==> src/rtl/icd_spi_slave.sv <==
// icd_spi_slave: SPI mode-0 slave front end for the In-Circuit Debugger.
// Synchronizes SCK/CSn/MOSI into clk6x, strobes RX bytes, shifts TX bytes.
module icd_spi_slave #(
  parameter int          SYNC_STAGES = 2,
  parameter logic [7:0]  IDLE_BYTE   = 8'hFF
) (
  input  logic       clk6x,
  input  logic       resetn,
  input  logic       spi_csn_i,
  input  logic       spi_sck_i,
  input  logic       spi_mosi_i,
  output logic       spi_miso_o,
  output logic       spi_miso_oe_o,
  output logic [7:0] rx_byte_o,
  output logic       rx_hdr_en_o,
  output logic       rx_db_en_o,
  input  logic [7:0] tx_byte_i,
  input  logic       tx_en_i,
  output logic       cs_active_o,
  output logic       tx_ovr_o
);

  localparam int NS = (SYNC_STAGES < 2) ? 2 : SYNC_STAGES;

  logic [NS-1:0] csn_sync_q, csn_sync_d;
  logic [NS-1:0] sck_sync_q, sck_sync_d;
  logic [NS-1:0] mosi_sync_q, mosi_sync_d;
  logic          csn_prev_q, csn_prev_d;
  logic          sck_prev_q, sck_prev_d;
  logic [NS:0]   vld_q, vld_d;
  logic          armed_q, armed_d;

  logic          cs_active_q, cs_active_d;
  logic [2:0]    bit_cnt_q, bit_cnt_d;
  logic [6:0]    rxsr_q, rxsr_d;
  logic [7:0]    rx_byte_q, rx_byte_d;
  logic          hdr_en_q, hdr_en_d;
  logic          db_en_q, db_en_d;
  logic          first_byte_q, first_byte_d;
  logic          load_pending_q, load_pending_d;
  logic [7:0]    txsr_q, txsr_d;
  logic [7:0]    txbuf_q, txbuf_d;
  logic          txbuf_valid_q, txbuf_valid_d;
  logic          tx_ovr_q, tx_ovr_d;

  logic csn_s, sck_s, mosi_s;
  logic cs_fall, cs_rise;
  logic sck_rise, sck_fall;
  logic consume;

  assign csn_s  = csn_sync_q[NS-1];
  assign sck_s  = sck_sync_q[NS-1];
  assign mosi_s = mosi_sync_q[NS-1];

  // Synchronizer shift, edge history and post-reset arming of CSn.
  always_comb begin
    csn_sync_d  = {csn_sync_q[NS-2:0], spi_csn_i};
    sck_sync_d  = {sck_sync_q[NS-2:0], spi_sck_i};
    mosi_sync_d = {mosi_sync_q[NS-2:0], spi_mosi_i};
    csn_prev_d  = csn_s;
    sck_prev_d  = sck_s;
    vld_d       = {vld_q[NS-1:0], 1'b1};
    // A frame already running at reset release must not look like a fall.
    armed_d     = armed_q | (vld_q[NS] & csn_s);
  end

  assign cs_fall  = armed_q & csn_prev_q & ~csn_s;
  assign cs_rise  = ~csn_prev_q & csn_s;
  assign sck_rise = cs_active_q & ~cs_rise & ~sck_prev_q & sck_s;
  assign sck_fall = cs_active_q & ~cs_rise & sck_prev_q & ~sck_s;

  // Frame, receive shifter, transmit shifter and TX buffer next state.
  always_comb begin
    cs_active_d    = cs_active_q;
    bit_cnt_d      = bit_cnt_q;
    rxsr_d         = rxsr_q;
    rx_byte_d      = rx_byte_q;
    hdr_en_d       = 1'b0;
    db_en_d        = 1'b0;
    first_byte_d   = first_byte_q;
    load_pending_d = load_pending_q;
    txsr_d         = txsr_q;
    txbuf_d        = txbuf_q;
    txbuf_valid_d  = txbuf_valid_q;
    tx_ovr_d       = tx_ovr_q;
    consume        = 1'b0;

    if (cs_fall) begin
      cs_active_d    = 1'b1;
      bit_cnt_d      = 3'd0;
      first_byte_d   = 1'b1;
      tx_ovr_d       = 1'b0;
      txsr_d         = IDLE_BYTE;
      txbuf_valid_d  = 1'b0;
      load_pending_d = 1'b0;
    end else if (cs_rise) begin
      cs_active_d    = 1'b0;
      bit_cnt_d      = 3'd0;
      load_pending_d = 1'b0;
    end else begin
      if (sck_rise) begin
        rxsr_d    = {rxsr_q[5:0], mosi_s};
        bit_cnt_d = bit_cnt_q + 3'd1;
        if (bit_cnt_q == 3'd7) begin
          rx_byte_d      = {rxsr_q, mosi_s};
          hdr_en_d       = first_byte_q;
          db_en_d        = ~first_byte_q;
          first_byte_d   = 1'b0;
          load_pending_d = 1'b1;
        end
      end
      if (sck_fall) begin
        if (load_pending_q) begin
          consume        = 1'b1;
          load_pending_d = 1'b0;
          txbuf_valid_d  = 1'b0;
          // A response arriving on the load edge goes straight out.
          if (tx_en_i)
            txsr_d = tx_byte_i;
          else if (txbuf_valid_q)
            txsr_d = txbuf_q;
          else
            txsr_d = IDLE_BYTE;
        end else if (bit_cnt_q != 3'd0) begin
          txsr_d = {txsr_q[6:0], 1'b0};
        end
      end
    end

    if (tx_en_i && !consume) begin
      txbuf_d       = tx_byte_i;
      txbuf_valid_d = 1'b1;
      if (txbuf_valid_q && !cs_fall)
        tx_ovr_d = 1'b1;
    end
  end

  // All state registers with synchronous active-low reset.
  always_ff @(posedge clk6x) begin
    if (!resetn) begin
      csn_sync_q     <= '1;
      sck_sync_q     <= '0;
      mosi_sync_q    <= '0;
      csn_prev_q     <= 1'b1;
      sck_prev_q     <= 1'b0;
      vld_q          <= '0;
      armed_q        <= 1'b0;
      cs_active_q    <= 1'b0;
      bit_cnt_q      <= 3'd0;
      rxsr_q         <= '0;
      rx_byte_q      <= '0;
      hdr_en_q       <= 1'b0;
      db_en_q        <= 1'b0;
      first_byte_q   <= 1'b0;
      load_pending_q <= 1'b0;
      txsr_q         <= IDLE_BYTE;
      txbuf_q        <= '0;
      txbuf_valid_q  <= 1'b0;
      tx_ovr_q       <= 1'b0;
    end else begin
      csn_sync_q     <= csn_sync_d;
      sck_sync_q     <= sck_sync_d;
      mosi_sync_q    <= mosi_sync_d;
      csn_prev_q     <= csn_prev_d;
      sck_prev_q     <= sck_prev_d;
      vld_q          <= vld_d;
      armed_q        <= armed_d;
      cs_active_q    <= cs_active_d;
      bit_cnt_q      <= bit_cnt_d;
      rxsr_q         <= rxsr_d;
      rx_byte_q      <= rx_byte_d;
      hdr_en_q       <= hdr_en_d;
      db_en_q        <= db_en_d;
      first_byte_q   <= first_byte_d;
      load_pending_q <= load_pending_d;
      txsr_q         <= txsr_d;
      txbuf_q        <= txbuf_d;
      txbuf_valid_q  <= txbuf_valid_d;
      tx_ovr_q       <= tx_ovr_d;
    end
  end

  assign spi_miso_o    = cs_active_q ? txsr_q[7] : 1'b1;
  assign spi_miso_oe_o = cs_active_q;
  assign rx_byte_o     = rx_byte_q;
  assign rx_hdr_en_o   = hdr_en_q;
  assign rx_db_en_o    = db_en_q;
  assign cs_active_o   = cs_active_q;
  assign tx_ovr_o      = tx_ovr_q;

endmodule

==> config.mk <==
export PLATFORM = asap7
export DESIGN_NAME = icd_spi_slave
export DESIGN_NICKNAME = d
export VERILOG_FILES = /design/src/rtl/icd_spi_slave.sv
export SDC_FILE = /design/constraint.sdc
export NUM_CORES = 1
export LEC_CHECK = 0
export BUFFER_PORTS_ARGS = -buffer_cell BUFx3_ASAP7_75t_R
export CAP_MARGIN = 20
export CELL_PAD_IN_SITES_DETAIL_PLACEMENT = 1
export CELL_PAD_IN_SITES_GLOBAL_PLACEMENT = 1
export CORE_UTILIZATION = 50
export CORNER = BC
export CTS_CLUSTER_DIAMETER = 40
export DETAILED_ROUTE_END_ITERATION = 8
export HOLD_SLACK_MARGIN = 5.0
export PLACE_DENSITY = 0.83
export SYNTH_ARGS = -nofsm -noshare
export SYNTH_HDL_FRONTEND = slang
export SYNTH_SLANG_ARGS = --single-unit
export TNS_END_PERCENT = 30
==> constraint.sdc <==
# times in ps, capacitances in fF
create_clock -name clk6x -period 440 [get_ports clk6x]
set_clock_uncertainty 5 [all_clocks]
set_input_delay 88 -clock clk6x [delete_from_list [all_inputs] [get_ports clk6x]]
set_output_delay 88 -clock clk6x [all_outputs]
set_load 2 [all_outputs]
### Word-level counts from Yosys, hierarchy flattened

Cells that the tools add are included.

* add/sub/neg operators: 1
* equality and inequality tests: 3
* mux-type cells: 28
* bitwise operators: 20
* reductions and logical operators: 19

Operators with widths (count)
* 8-bit two-way mux: 4
* 1-bit two-way mux: 24
* 3-bit AND reduction: 4
* 1-bit inverter: 10
* 1-bit AND: 9
* 3-bit nonzero test: 3
* 2-bit nonzero test: 4
* 5-bit OR reduction: 1
* 4-bit AND reduction: 1
* 3-bit by 1-bit adder with 3-bit output, second input constant: 1
* 3-bit equality test, second input constant: 1
* 3-bit by 2-bit != test with 1-bit output, second input constant: 1
* 3-bit OR reduction: 1
* 1-bit logical AND: 2
* 1-bit logical NOT: 2
* 2-bit != test, second input constant: 1
* 2-bit OR reduction: 1
* 1-bit OR: 1

* register bits: 53
* word-level logic and storage cells: 91

### Depth between registers and ports, before layout

Gate-level depths: netlist of the first run.

* depth after elaboration: 13
* mapped depth: 7
* gate-level depth less buffers: 5

### Worst setup path before layout of the first run

Ideal clock, no wire load.

* path type: input -> register
* from: in tx_en_i
* to: reg txbuf_q[7]
* library setup time: 10.1 ps
* arrival: 178.8 ps
* setup slack: 246.1 ps
* cell stages on the path: 5
* path through: INVx1 -> AO31x2 -> BUFx6f -> NAND2x1 -> OA211x2

* word-level cells in the longest chain between the ends: 1

RTL lines
* start: declaration: RTL line 18 `input logic tx_en_i,`
* 1-bit logical AND: RTL line 130 `if (tx_en_i && !consume) begin`
* end signal: assignment: RTL line 177 `txbuf_q <= txbuf_d;`
* end: declaration: RTL line 42 `logic [7:0] txbuf_q, txbuf_d;`

Every way passes these cells.
A chain may end at the register's enable or synchronous reset.

### Final worst setup path of the first run

* from: reg cs_active_q (netlist: cs_active_o)
* to: out spi_miso_o

* word-level cells in the longest chain between the ends: 1

RTL lines
* start: declaration: RTL line 33 `logic cs_active_q, cs_active_d;`
* start signal: assignment: RTL line 168 `cs_active_q <= cs_active_d;`
* 1-bit two-way mux: RTL line 183 `assign spi_miso_o = cs_active_q ? txsr_q[7] : 1'b1;`
* end: declaration: RTL line 12 `output logic spi_miso_o,`

Every way passes these cells.

==> results of run 1 <==
==> cell type report <==
cell class / instances / area [um2] / share of cell area (%)
clock buffers: 6 / 0.5978 / 1.673
clock inverters: 2 / 0.1458 / 0.4082
inverters: 41 / 1.837 / 5.143
multi-input cells: 132 / 13.63 / 38.16
flip-flops and latches: 53 / 15.45 / 43.27
well taps: 58 / 1.691 / 4.735
repair buffers: 27 / 2.362 / 6.612
==> stage by stage <==
step	hold slack (ps)	instance area [um2]	util, %	power, uW	worst slack (ps)
after floorplan	25.38	32.27	-	210.5	246.1
after global placement	25.56	34.98	55.89	214.9	223.9
after detailed placement	26.29	34.98	55.89	215.1	223.0
after CTS	27.76	35.72	57.08	302.3	220.9
after global routing	29.06	35.72	57.08	308.5	216.3
final	27.53	35.72	57.08	301.6	222.4
==> metal layers <==
metal | vias to the layer above | GRT usage, % | wire length (um)
M3 | 75 | 14.27 | 274
M6 | 0 | 0 | 0
M2 | 1108 | 15.24 | 228
M7 | - | 0 | 0
M5 | 0 | 2.213 | 15
M1 | 844 | - | -
M4 | 20 | 2.286 | 28
==> power by group through the flow <==
stage	logic [uW]	clock network, uW	registers [uW]
CTS	20.7	93.9	188
floorplan	16.4	0	194
finish	20.6	93.4	188
global placement	20.4	0	194
global route	21.6	98.9	188
detailed placement	20.6	0	195
==> state kept, by name, summed over array words and instances, names as in the netlist <==
register / cells
rx_byte_o: 8
txbuf_q: 8
txsr_q: 8
rxsr_q: 7
bit_cnt_q: 3
vld_q: 3
csn_sync_q: 2
mosi_sync_q: 2
sck_sync_q: 2
armed_q: 1
cs_active_o: 1
csn_prev_q: 1
first_byte_q: 1
load_pending_q: 1
rx_db_en_o: 1
rx_hdr_en_o: 1
sck_prev_q: 1
tx_ovr_o: 1
txbuf_valid_q: 1
==> final timing paths <==
check | to | cells past startpoint
setup / recovery | spi_miso_o | 3
hold / removal | csn_sync_q[1] | 1
setup reg to reg | rx_byte_o[3] | 5
hold reg to reg | csn_sync_q[1] | 1
==> worst reg2reg max path: cells and delay by family, from the launching register on <==
| family | cells | stage delay [ps] |
|---|---|---|
| compound gates | 2 | 51 |
| buf+inv | 1 | 13 |
| simple gates | 2 | 78 |
| flops | 1 | 56 |
==> cell usage after synthesis, drive strengths merged <==
cell / number
AOI21: 8
OA22: 1
NOR2: 5
AND2: 10
OR2: 1
OAI21: 3
AO31: 1
OR3: 2
BUF: 14
XOR2: 1
NAND2: 23
OR5: 2
OA211: 23
OR4: 3
AND4: 4
AO21: 13
DFFHQN: 53
AO221: 6
INV: 41
OA21: 13
AND3: 13
==> cells by family after synthesis <==
kind of cell,count (synthesis)
compound gates,68
xor+xnor,1
buf+inv,55
flops,53
simple gates,63
==> key figures, run 1 <==
STA
  • Max-slew violation count: 0
  • Tmin final: 217.6 ps
  • Slew at the pin closest to its max-slew limit: 76.39 ps
  • Unrepaired setup endpoints after global routing: false
  • Remaining max-slew budget at the tightest pin: 76.13%
  • Number of failing hold endpoints at the final stage: 0
  • Highest Clock Rate: 4596 MHz
  • Total negative slack for setup checks: 0 ps
  • Fin crit share: 49.45%
  • Setup-violating endpoint count in the final report: 0

Hold path
  • Worst hold path startpoint: csn_sync_q[0]
  • Kind of path behind the tightest hold check: flop to flop

Placement
  • I/O Buffers: 27
  • Last weighted congestion value of the routability-driven placer: 0.5235
  • Sum of net half-perimeters after detailed placement: 388.9 um
  • Number of instances in the placed design: 311

Global routing
  • Number of global-route vias before repair: 1950
  • Overall fraction of global-route tracks in use: 7.006%
  • Total grt overflow: 0
  • Wire length of the first global-routing pass: 890 um
  • Pin count of the biggest net entering global routing: 45

Logic synthesis
  • Mean area per synthesized cell: 0.1344 um2
  • Synthesized net count: 254
  • Fraction of the mapped netlist area in simple logic gates: 17.89%
  • Post-synthesis register bit count: 53
  • Portion of the post-synthesis area used by sequential elements: 47.90%
  • Number of synthesis warnings: 1
  • Cells after Synth: 240
  • Share of the synthesized area in compound gates (AO/OA/AOI/OAI): 23.86%
  • Dominant cells by area after synthesis: DFFHQNx1 (48%), OA211x2 (8.3%), NAND2x1 (6.2%), INVx1 (5.2%), OA21x2 (4.1%)
  • Arithmetic-cell share of the synthesized area counting full adders, half adders and majority gates: 0%
  • Number of library cell types mapped by synthesis: 29
  • Fraction of synthesized cell area taken by the top area cell type: 47.90%
  • Cell type with the largest total area after synthesis: DFFHQNx1
  • Xor and xnor area share after synthesis: 0.4971%
  • Summed instance area of the synthesized netlist: 32.27 um2
  • Dominant combinational cell family by area after synthesis: compound AO/OA/AOI/OAI gates

Clocking
  • Quantity of gates resized following cts: 0
  • Hold buffer count at cts: 0
  • CTS tree: built
  • Post CTS Setup Buffer Count: 0
  • CTS buffer count: 5
  • Count of H-tree levels built during CTS: 2
  • CTS Root Buffer Type: BUFx2
  • Clock tree buffer depth: 2
  • Clock net sink count: 53
  • Clock edge transition at the registers on the reported setup and hold paths: 34 ps
  • Skew-Pair Late Insertion Delay: 43 ps

Die
  • Die area: 100.7 um2
  • Starting density of the core: 51.56%
  • Die boundary height: 10.03 um
  • Number of placement rows: 29
  • Core area: 62.58 um2
  • Width of the die: 10.03 um
  • Top-level I/O count: 28

Setup path
  • CP Data Arrival Time: 125 ps
  • Endpoint required time on the critical path: 347 ps
  • Origin of the critical flop-to-flop path: csn_sync_q[1]
  • Highest fanout seen on the critical path: 4
  • Worst path buffer plus inverter count: 2
  • Startpoint type of the worst setup path: flop
  • Cell family with the largest share of critical-path delay: flip-flops
  • CP max stage cell: DFFHQNx1
  • Slack of the worst reg-to-reg path: 227 ps
  • Critical Path Start: cs_active_o
  • Critical path, cell by cell: INVx2 > NAND2x1 > BUFx3
  • Kind of end point of the critical path: primary output
  • Peak per-stage delay on the critical path: 46 ps
  • Setup Crit Path Kind: flop to primary output

Cells and area
  • Area growth syn-to-layout: 10.71%
  • Total inserted antenna cells: 0
  • Share of layout cells above drive strength 1: 35.63%
  • Non-filler cells in the finished layout: 319
  • Top library cells by usage in the layout, fill and taps aside: DFFHQNx1 (53), INVx1 (38), BUFx3 (27)
  • Filler cells: 450
  • Total Nets Final: 274
  • Leading cell type in the layout, fill and taps excluded: DFFHQNx1

Drt
  • Drt via density: 6.417
  • Routed wire length: 546 um
  • Drc violations: 0
  • Number of iterations in the first detailed-routing pass: 2
  • Wirelength per Cell: 1.712 um
  • Via total after detailed routing: 2047
  • DRC marker count from the first detailed-route iteration: 49
  • DRT antenna net count: 0

Power
  • Register share of total power: 62.2%
  • Lkg Pwr: 0.02349 uW
  • Internal power contribution: 228.4 uW
  • Share of total power in the clock network: 31.0%
  • Portion of total power attributed to combinational logic: 6.8%
  • Power density over cell area: 8444 nW/um2
  • Sw Share: 24.26%
  • Switching power: 73.19 uW
  • Maximum resistive drop on vdd: 2020 uV

Job
  • Max cap viols: 0

Run status
  • Run status: complete, no violations
Power figures use the tool's default switching activity.
==> run 2: changes to the inputs <==
CORE_UTILIZATION = 42   (was 50)
PLACE_DENSITY = 0.74   (was 0.83)
clock period = 188 ps   (was 440 ps; I/O delays follow)
==> run 2 against run 1 <==
Non-clock buffer count up 26. Sequential share of layout area fell by 2.6 points. Setup slack lost 210 ps. Wire length rose by 5.9%. Final area is 6.3% higher. Sequential power up 130%. Highest routed layer unchanged. Die area grew 15%. First-iteration DRC count grew 20%. Global-route usage fell by 0.44 points. Via count increased by 5.1%.
==> key figures, run 2 (same netlist as run 1, synthesis figures left out) <==
Cells and area
  • Core occupancy in the finished layout: 50.56%
  • Filler cells: 516
  • Total inserted antenna cells: 0
  • Leading cell type in the layout, fill and taps excluded: DFFHQNx1
  • Area growth syn-to-layout: 17.71%
  • Top library cells by usage in the layout, fill and taps aside: DFFHQNx1 (53), INVx1 (38), BUFx3 (37)
  • Total Nets Final: 300
  • Share of layout cells above drive strength 1: 41.81%
  • Final cell area excluding filler cells: 37.98 um2

Setup path
  • Highest fanout seen on the critical path: 10
  • Startpoint type of the worst setup path: flop
  • Peak per-stage delay on the critical path: 44 ps
  • Cell family with the largest share of critical-path delay: simple AND/OR/NAND/NOR gates
  • Kind of end point of the critical path: flop
  • Setup Crit Path Kind: flop to flop
  • CP Data Arrival Time: 209 ps
  • Worst path buffer plus inverter count: 2
  • Endpoint required time on the critical path: 218 ps
  • Critical path, cell by cell: INVx1 > OR5x1 > NOR2x1 > BUFx6f > AO21x1 > OA211x2
  • CP max stage cell: DFFHQNx1

Global routing
  • Total grt overflow: 0
  • Overall fraction of global-route tracks in use: 6.569%
  • Wire length of the first global-routing pass: 960 um
  • Pin count of the biggest net entering global routing: 37
  • Number of global-route vias before repair: 2092

Job
  • Max cap viols: 0

Clocking
  • CTS buffer count: 5
  • Clock net sink count: 53
  • CTS tree: built
  • Clock edge transition at the registers on the reported setup and hold paths: 38 ps
  • CTS Root Buffer Type: BUFx2
  • Post CTS Setup Buffer Count: 0
  • Skew-Pair Late Insertion Delay: 46 ps
  • Count of H-tree levels built during CTS: 2
  • Clock tree buffer depth: 2

Power
  • Power density over cell area: 18330 nW/um2
  • Lkg Pwr: 0.02557 uW
  • Maximum resistive drop on vdd: 4904 uV

Placement
  • Placed Instance Area: 36.32 um2
  • I/O Buffers: 27
  • Last weighted congestion value of the routability-driven placer: 0.5111
  • Sum of net half-perimeters after detailed placement: 407.2 um

Drt
  • Length of routed wiring on M2: 251 um
  • DRT antenna net count: 0
  • M4 WL post-DR: 40 um
  • Drt via density: 6.131
  • Routed wire length: 578 um
  • Drc violations: 0
  • Number of iterations in the first detailed-routing pass: 3
  • DRC marker count from the first detailed-route iteration: 59
  • Via total after detailed routing: 2152
  • Sum of M3 wire segment lengths after detailed routing: 268 um
  • Wirelength per Cell: 1.647 um

STA
  • Number of failing hold endpoints at the final stage: 0
  • Max-slew violation count: 0
  • Tmin final: 178.9 ps
  • Unrepaired setup endpoints after global routing: false
  • Slew at the pin closest to its max-slew limit: 62.84 ps
  • Highest Clock Rate: 5589 MHz
  • Remaining max-slew budget at the tightest pin: 80.36%
  • Fin crit share: 95.16%
  • Worst hold margin: 7.453 ps
  • Total negative slack for setup checks: 0 ps
  • Setup-violating endpoint count in the final report: 0

Die
  • Top-level I/O count: 28
  • Die area: 115.9 um2
  • Core area: 75.12 um2
  • Width of the die: 10.76 um
  • Die boundary height: 10.76 um
  • Number of placement rows: 32
  • Starting density of the core: 42.95%

Run status
  • Run status: complete, no violations

Hold path
  • Kind of path behind the tightest hold check: input port to flop
-- run 2: changes by cell type in the layout (fill, tap and decap cells not counted), sizes merged --
| cell | previous run | this run |
|---|---|---|
| INV | 43 | 44 |
| BUF | 33 | 58 |
-- run 2: per-layer routing --
| metal | global-route usage, % | part of all wire, % | up-vias |
|---|---|---|---|
| M7 | 0 | 0 | - |
| M6 | 0 | 0 | 0 |
| M5 | 1.826 | 2.9 | 0 |
| M4 | 2.367 | 6.9 | 19 |
| M3 | 12.30 | 46 | 86 |
| M2 | 15.71 | 43 | 1151 |
| M1 | - | - | 896 |
-- run 2: cell type report --
cell class | instances | area, um2 | share of cell area [%]
multi-input cells | 132 | 13.65 | 35.93
inverters | 41 | 1.837 | 4.837
flip-flops and latches | 53 | 15.45 | 40.69
repair buffers | 53 | 4.549 | 11.98
clock inverters | 3 | 0.2624 | 0.6910
well taps | 64 | 1.866 | 4.914
clock buffers | 5 | 0.3645 | 0.9597
-- run 2: path summary, 6_finish.rpt --
path / cells past startpoint / slack (ps) / end / from
worst min register to register: 1 / 27 / csn_sync_q[1] / csn_sync_q[0]
worst max-delay path: 6 / 9 / rx_byte_o[5] / sck_prev_q
worst max register to register: 6 / 9 / rx_byte_o[5] / sck_prev_q
worst min-delay path: 3 / 7 / mosi_sync_q[0] / spi_mosi_i
-- run 2: repair_timing --
item / CTS / global route
gates resized for setup: 0 / 1
setup endpoints to repair: 0 / 3
hold buffers: 9 / 5
hold endpoints to repair: 8 / 5
-- run 2: power by group --
group	internal, uW	switching [uW]	leakage, uW
logic	31.0	28.1	0.0169
clock network	49.0	149	0.000413
registers	432	6.81	0.00823
total	512	184	0.0256
-- run 2: per-stage QoR --
step / total power, uW / setup slack [ps] / instances
final: 696.3 / 9.090 / 351
after global routing: 716.7 / 3.024 / 351
after CTS: 697.5 / 6.532 / 346
after detailed placement: 507.4 / 5.197 / 329
after global placement: 507.0 / 7.998 / 329
after floorplan: 492.7 / 7.341 / 240
-- run 2: worst min-delay path, delay by kind of cell --
kind	cells	cell delay, ps
AND/OR/NAND/NOR	1	13
buffers and inverters	2	21
==> run 3: changes to the inputs <==
--- a/config.mk
+++ b/config.mk
@@ -16,4 +16,5 @@
 export HOLD_SLACK_MARGIN = 5.0
 export PLACE_DENSITY = 0.74
+export SLEW_MARGIN = 20
 export SYNTH_ARGS = -nofsm -noshare
 export SYNTH_HDL_FRONTEND = slang
==> constraint.sdc (replaced) <==
# times in ps, capacitances in fF
create_clock -name clk6x -period 188 [get_ports clk6x]
set_clock_uncertainty 5 [all_clocks]
set_input_delay 18.8 -clock clk6x [delete_from_list [all_inputs] [get_ports clk6x]]
set_output_delay 18.8 -clock clk6x [all_outputs]
set_load 2 [all_outputs]
==> run 3 against run 2 <==
Power grew 4.9%. Combinational power up 9.0%. Fmax shrank 0.53%. Count of clock-buffer cells in the layout grew 2. Sequential power is essentially flat. Sequential share of layout area decreased by 1.0 points.
==> key figures, run 3 (same netlist as run 1, synthesis figures left out) <==
Drt
  • Drc violations: 0
  • Number of iterations in the first detailed-routing pass: 2
  • Routed wire length: 584 um
  • DRT antenna net count: 0
  • DRC marker count from the first detailed-route iteration: 32
  • Drt via density: 6.159
  • Wirelength per Cell: 1.604 um
  • Via total after detailed routing: 2242

Cells and area
  • Leading cell type in the layout, fill and taps excluded: DFFHQNx1
  • Share of layout cells above drive strength 1: 44.00%
  • Total Nets Final: 313
  • Core occupancy in the finished layout: 51.90%
  • Area growth syn-to-layout: 20.83%
  • Final cell area excluding filler cells: 38.99 um2
  • Filler cells: 529
  • Total inserted antenna cells: 0
  • Top library cells by usage in the layout, fill and taps aside: DFFHQNx1 (53), INVx1 (38), BUFx3 (36)

Setup path
  • Endpoint required time on the critical path: 216 ps
  • Setup Crit Path Kind: flop to flop
  • CP Data Arrival Time: 208 ps
  • Origin of the critical flop-to-flop path: csn_sync_q[1]
  • Critical R2R Capture: txsr_q[5]
  • Critical Path Start: csn_sync_q[1]
  • Startpoint type of the worst setup path: flop
  • Highest fanout seen on the critical path: 10
  • Number of cell instances on the worst register-to-register path: 5
  • CP Capture Point: txsr_q[5]
  • Slack of the worst reg-to-reg path: 8 ps
  • Kind of end point of the critical path: flop

STA
  • Slew at the pin closest to its max-slew limit: 62.11 ps
  • Tmin final: 179.9 ps
  • Unrepaired setup endpoints after global routing: false
  • Setup-violating endpoint count in the final report: 0
  • Highest Clock Rate: 5560 MHz
  • Number of failing hold endpoints at the final stage: 0
  • Remaining max-slew budget at the tightest pin: 80.59%
  • Max-slew violation count: 0
  • Total negative slack for setup checks: 0 ps
  • Fin crit share: 95.67%

Run status
  • Run status: complete, no violations

Clocking
  • Skew-Pair Late Insertion Delay: 43 ps
  • Clock tree buffer depth: 2
  • CTS Root Buffer Type: BUFx2
  • Clock edge transition at the registers on the reported setup and hold paths: 36 ps
  • Clock net sink count: 53
  • Quantity of gates resized following cts: 0
  • CTS buffer count: 5
  • CTS tree: built
  • Count of H-tree levels built during CTS: 2

Placement
  • Sum of net half-perimeters after detailed placement: 407.8 um
  • Last weighted congestion value of the routability-driven placer: 0.5094
  • Placed Instance Area: 36.09 um2
  • I/O Buffers: 27

Global routing
  • Overall fraction of global-route tracks in use: 6.789%
  • Number of global-route vias before repair: 2216
  • Pin count of the biggest net entering global routing: 37
  • Wire length of the first global-routing pass: 1001 um
  • Total grt overflow: 0

Power
  • Portion of total power attributed to combinational logic: 8.8%
  • Lkg Pwr: 0.02616 uW
  • Sw Share: 24.40%
  • Internal power contribution: 552.2 uW
  • Register share of total power: 60.1%
  • Share of total power in the clock network: 31.1%
  • Power density over cell area: 18740 nW/um2
  • Maximum resistive drop on vdd: 4060 uV
  • Final Total Pwr: 730.4 uW
  • Switching power: 178.2 uW

Die
  • Core area: 75.12 um2
  • Width of the die: 10.76 um
  • Number of placement rows: 32
  • Top-level I/O count: 28
  • Die area: 115.9 um2
  • Die boundary height: 10.76 um
  • Starting density of the core: 42.95%

Job
  • Max cap viols: 0

Hold path
  • Kind of path behind the tightest hold check: input port to flop
## run 3: power by group through the flow
stage / Combinational [uW] / Sequential, uW / Clock, uW
finish: 64.5 / 439 / 227
global route: 68.3 / 440 / 242
CTS: 64.2 / 439 / 230
detailed placement: 51.0 / 455 / 0
global placement: 50.7 / 455 / 0
floorplan: 38.3 / 454 / 0
## run 3: critical path: stages (launching register included)
cell      delay [ps]
DFFHQNx1          47
INVx2              9
AO21x2            23
OR4x1             51
AND3x1            24
AOI21x1            9
## run 3: cell type report
| type | instances | area, um2 | share of cell area (%) |
|---|---|---|---|
| Inverter | 41 | 1.837 | 4.712 |
| Timing Repair Buffer | 66 | 5.409 | 13.87 |
| Tap cell | 64 | 1.866 | 4.787 |
| Clock buffer | 7 | 0.6707 | 1.720 |
| Clock inverter | 1 | 0.1166 | 0.2992 |
| Multi-Input combinational cell | 132 | 13.63 | 34.97 |
| Sequential cell | 53 | 15.45 | 39.64 |
## run 3: worst min-delay path by stage
stage / slack, ps / start / endpoint / cells after the start
final: 10 / tx_en_i / txbuf_valid_q / 4
after global routing: 9 / tx_en_i / txbuf_valid_q / 4
after CTS: 6 / tx_byte_i[7] / txsr_q[7] / 5
after detailed placement: 25 / spi_csn_i / csn_sync_q[0] / 3
after global placement: 24 / spi_csn_i / csn_sync_q[0] / 3
after floorplan: 5 / resetn / vld_q[0] / 0
## run 3: timing repair
item                      CTS  global route
hold buffers               28             1
setup buffers               0             0
hold endpoints to repair   16             1
## run 3: metal layers
metal | global-route usage [%] | wire length [um] | vias to the layer above
M1 | - | - | 922
M2 | 16.19 | 258 | 1235
M3 | 12.87 | 275 | 63
M4 | 2.439 | 35 | 22
M5 | 1.714 | 15 | 0
M6 | 0 | 0 | 0
M7 | 0 | 0 | -
## run 3: per-stage QoR
step	setup slack, ps	hold WS [ps]	std cells
2_1_floorplan	7.341	4.602	240
3_3_place_gp	7.866	24.34	327
3_5_place_dp	4.365	24.58	327
4_1_cts	7.108	5.624	363
5_1_grt	1.149	9.420	364
6_report	8.135	9.775	364
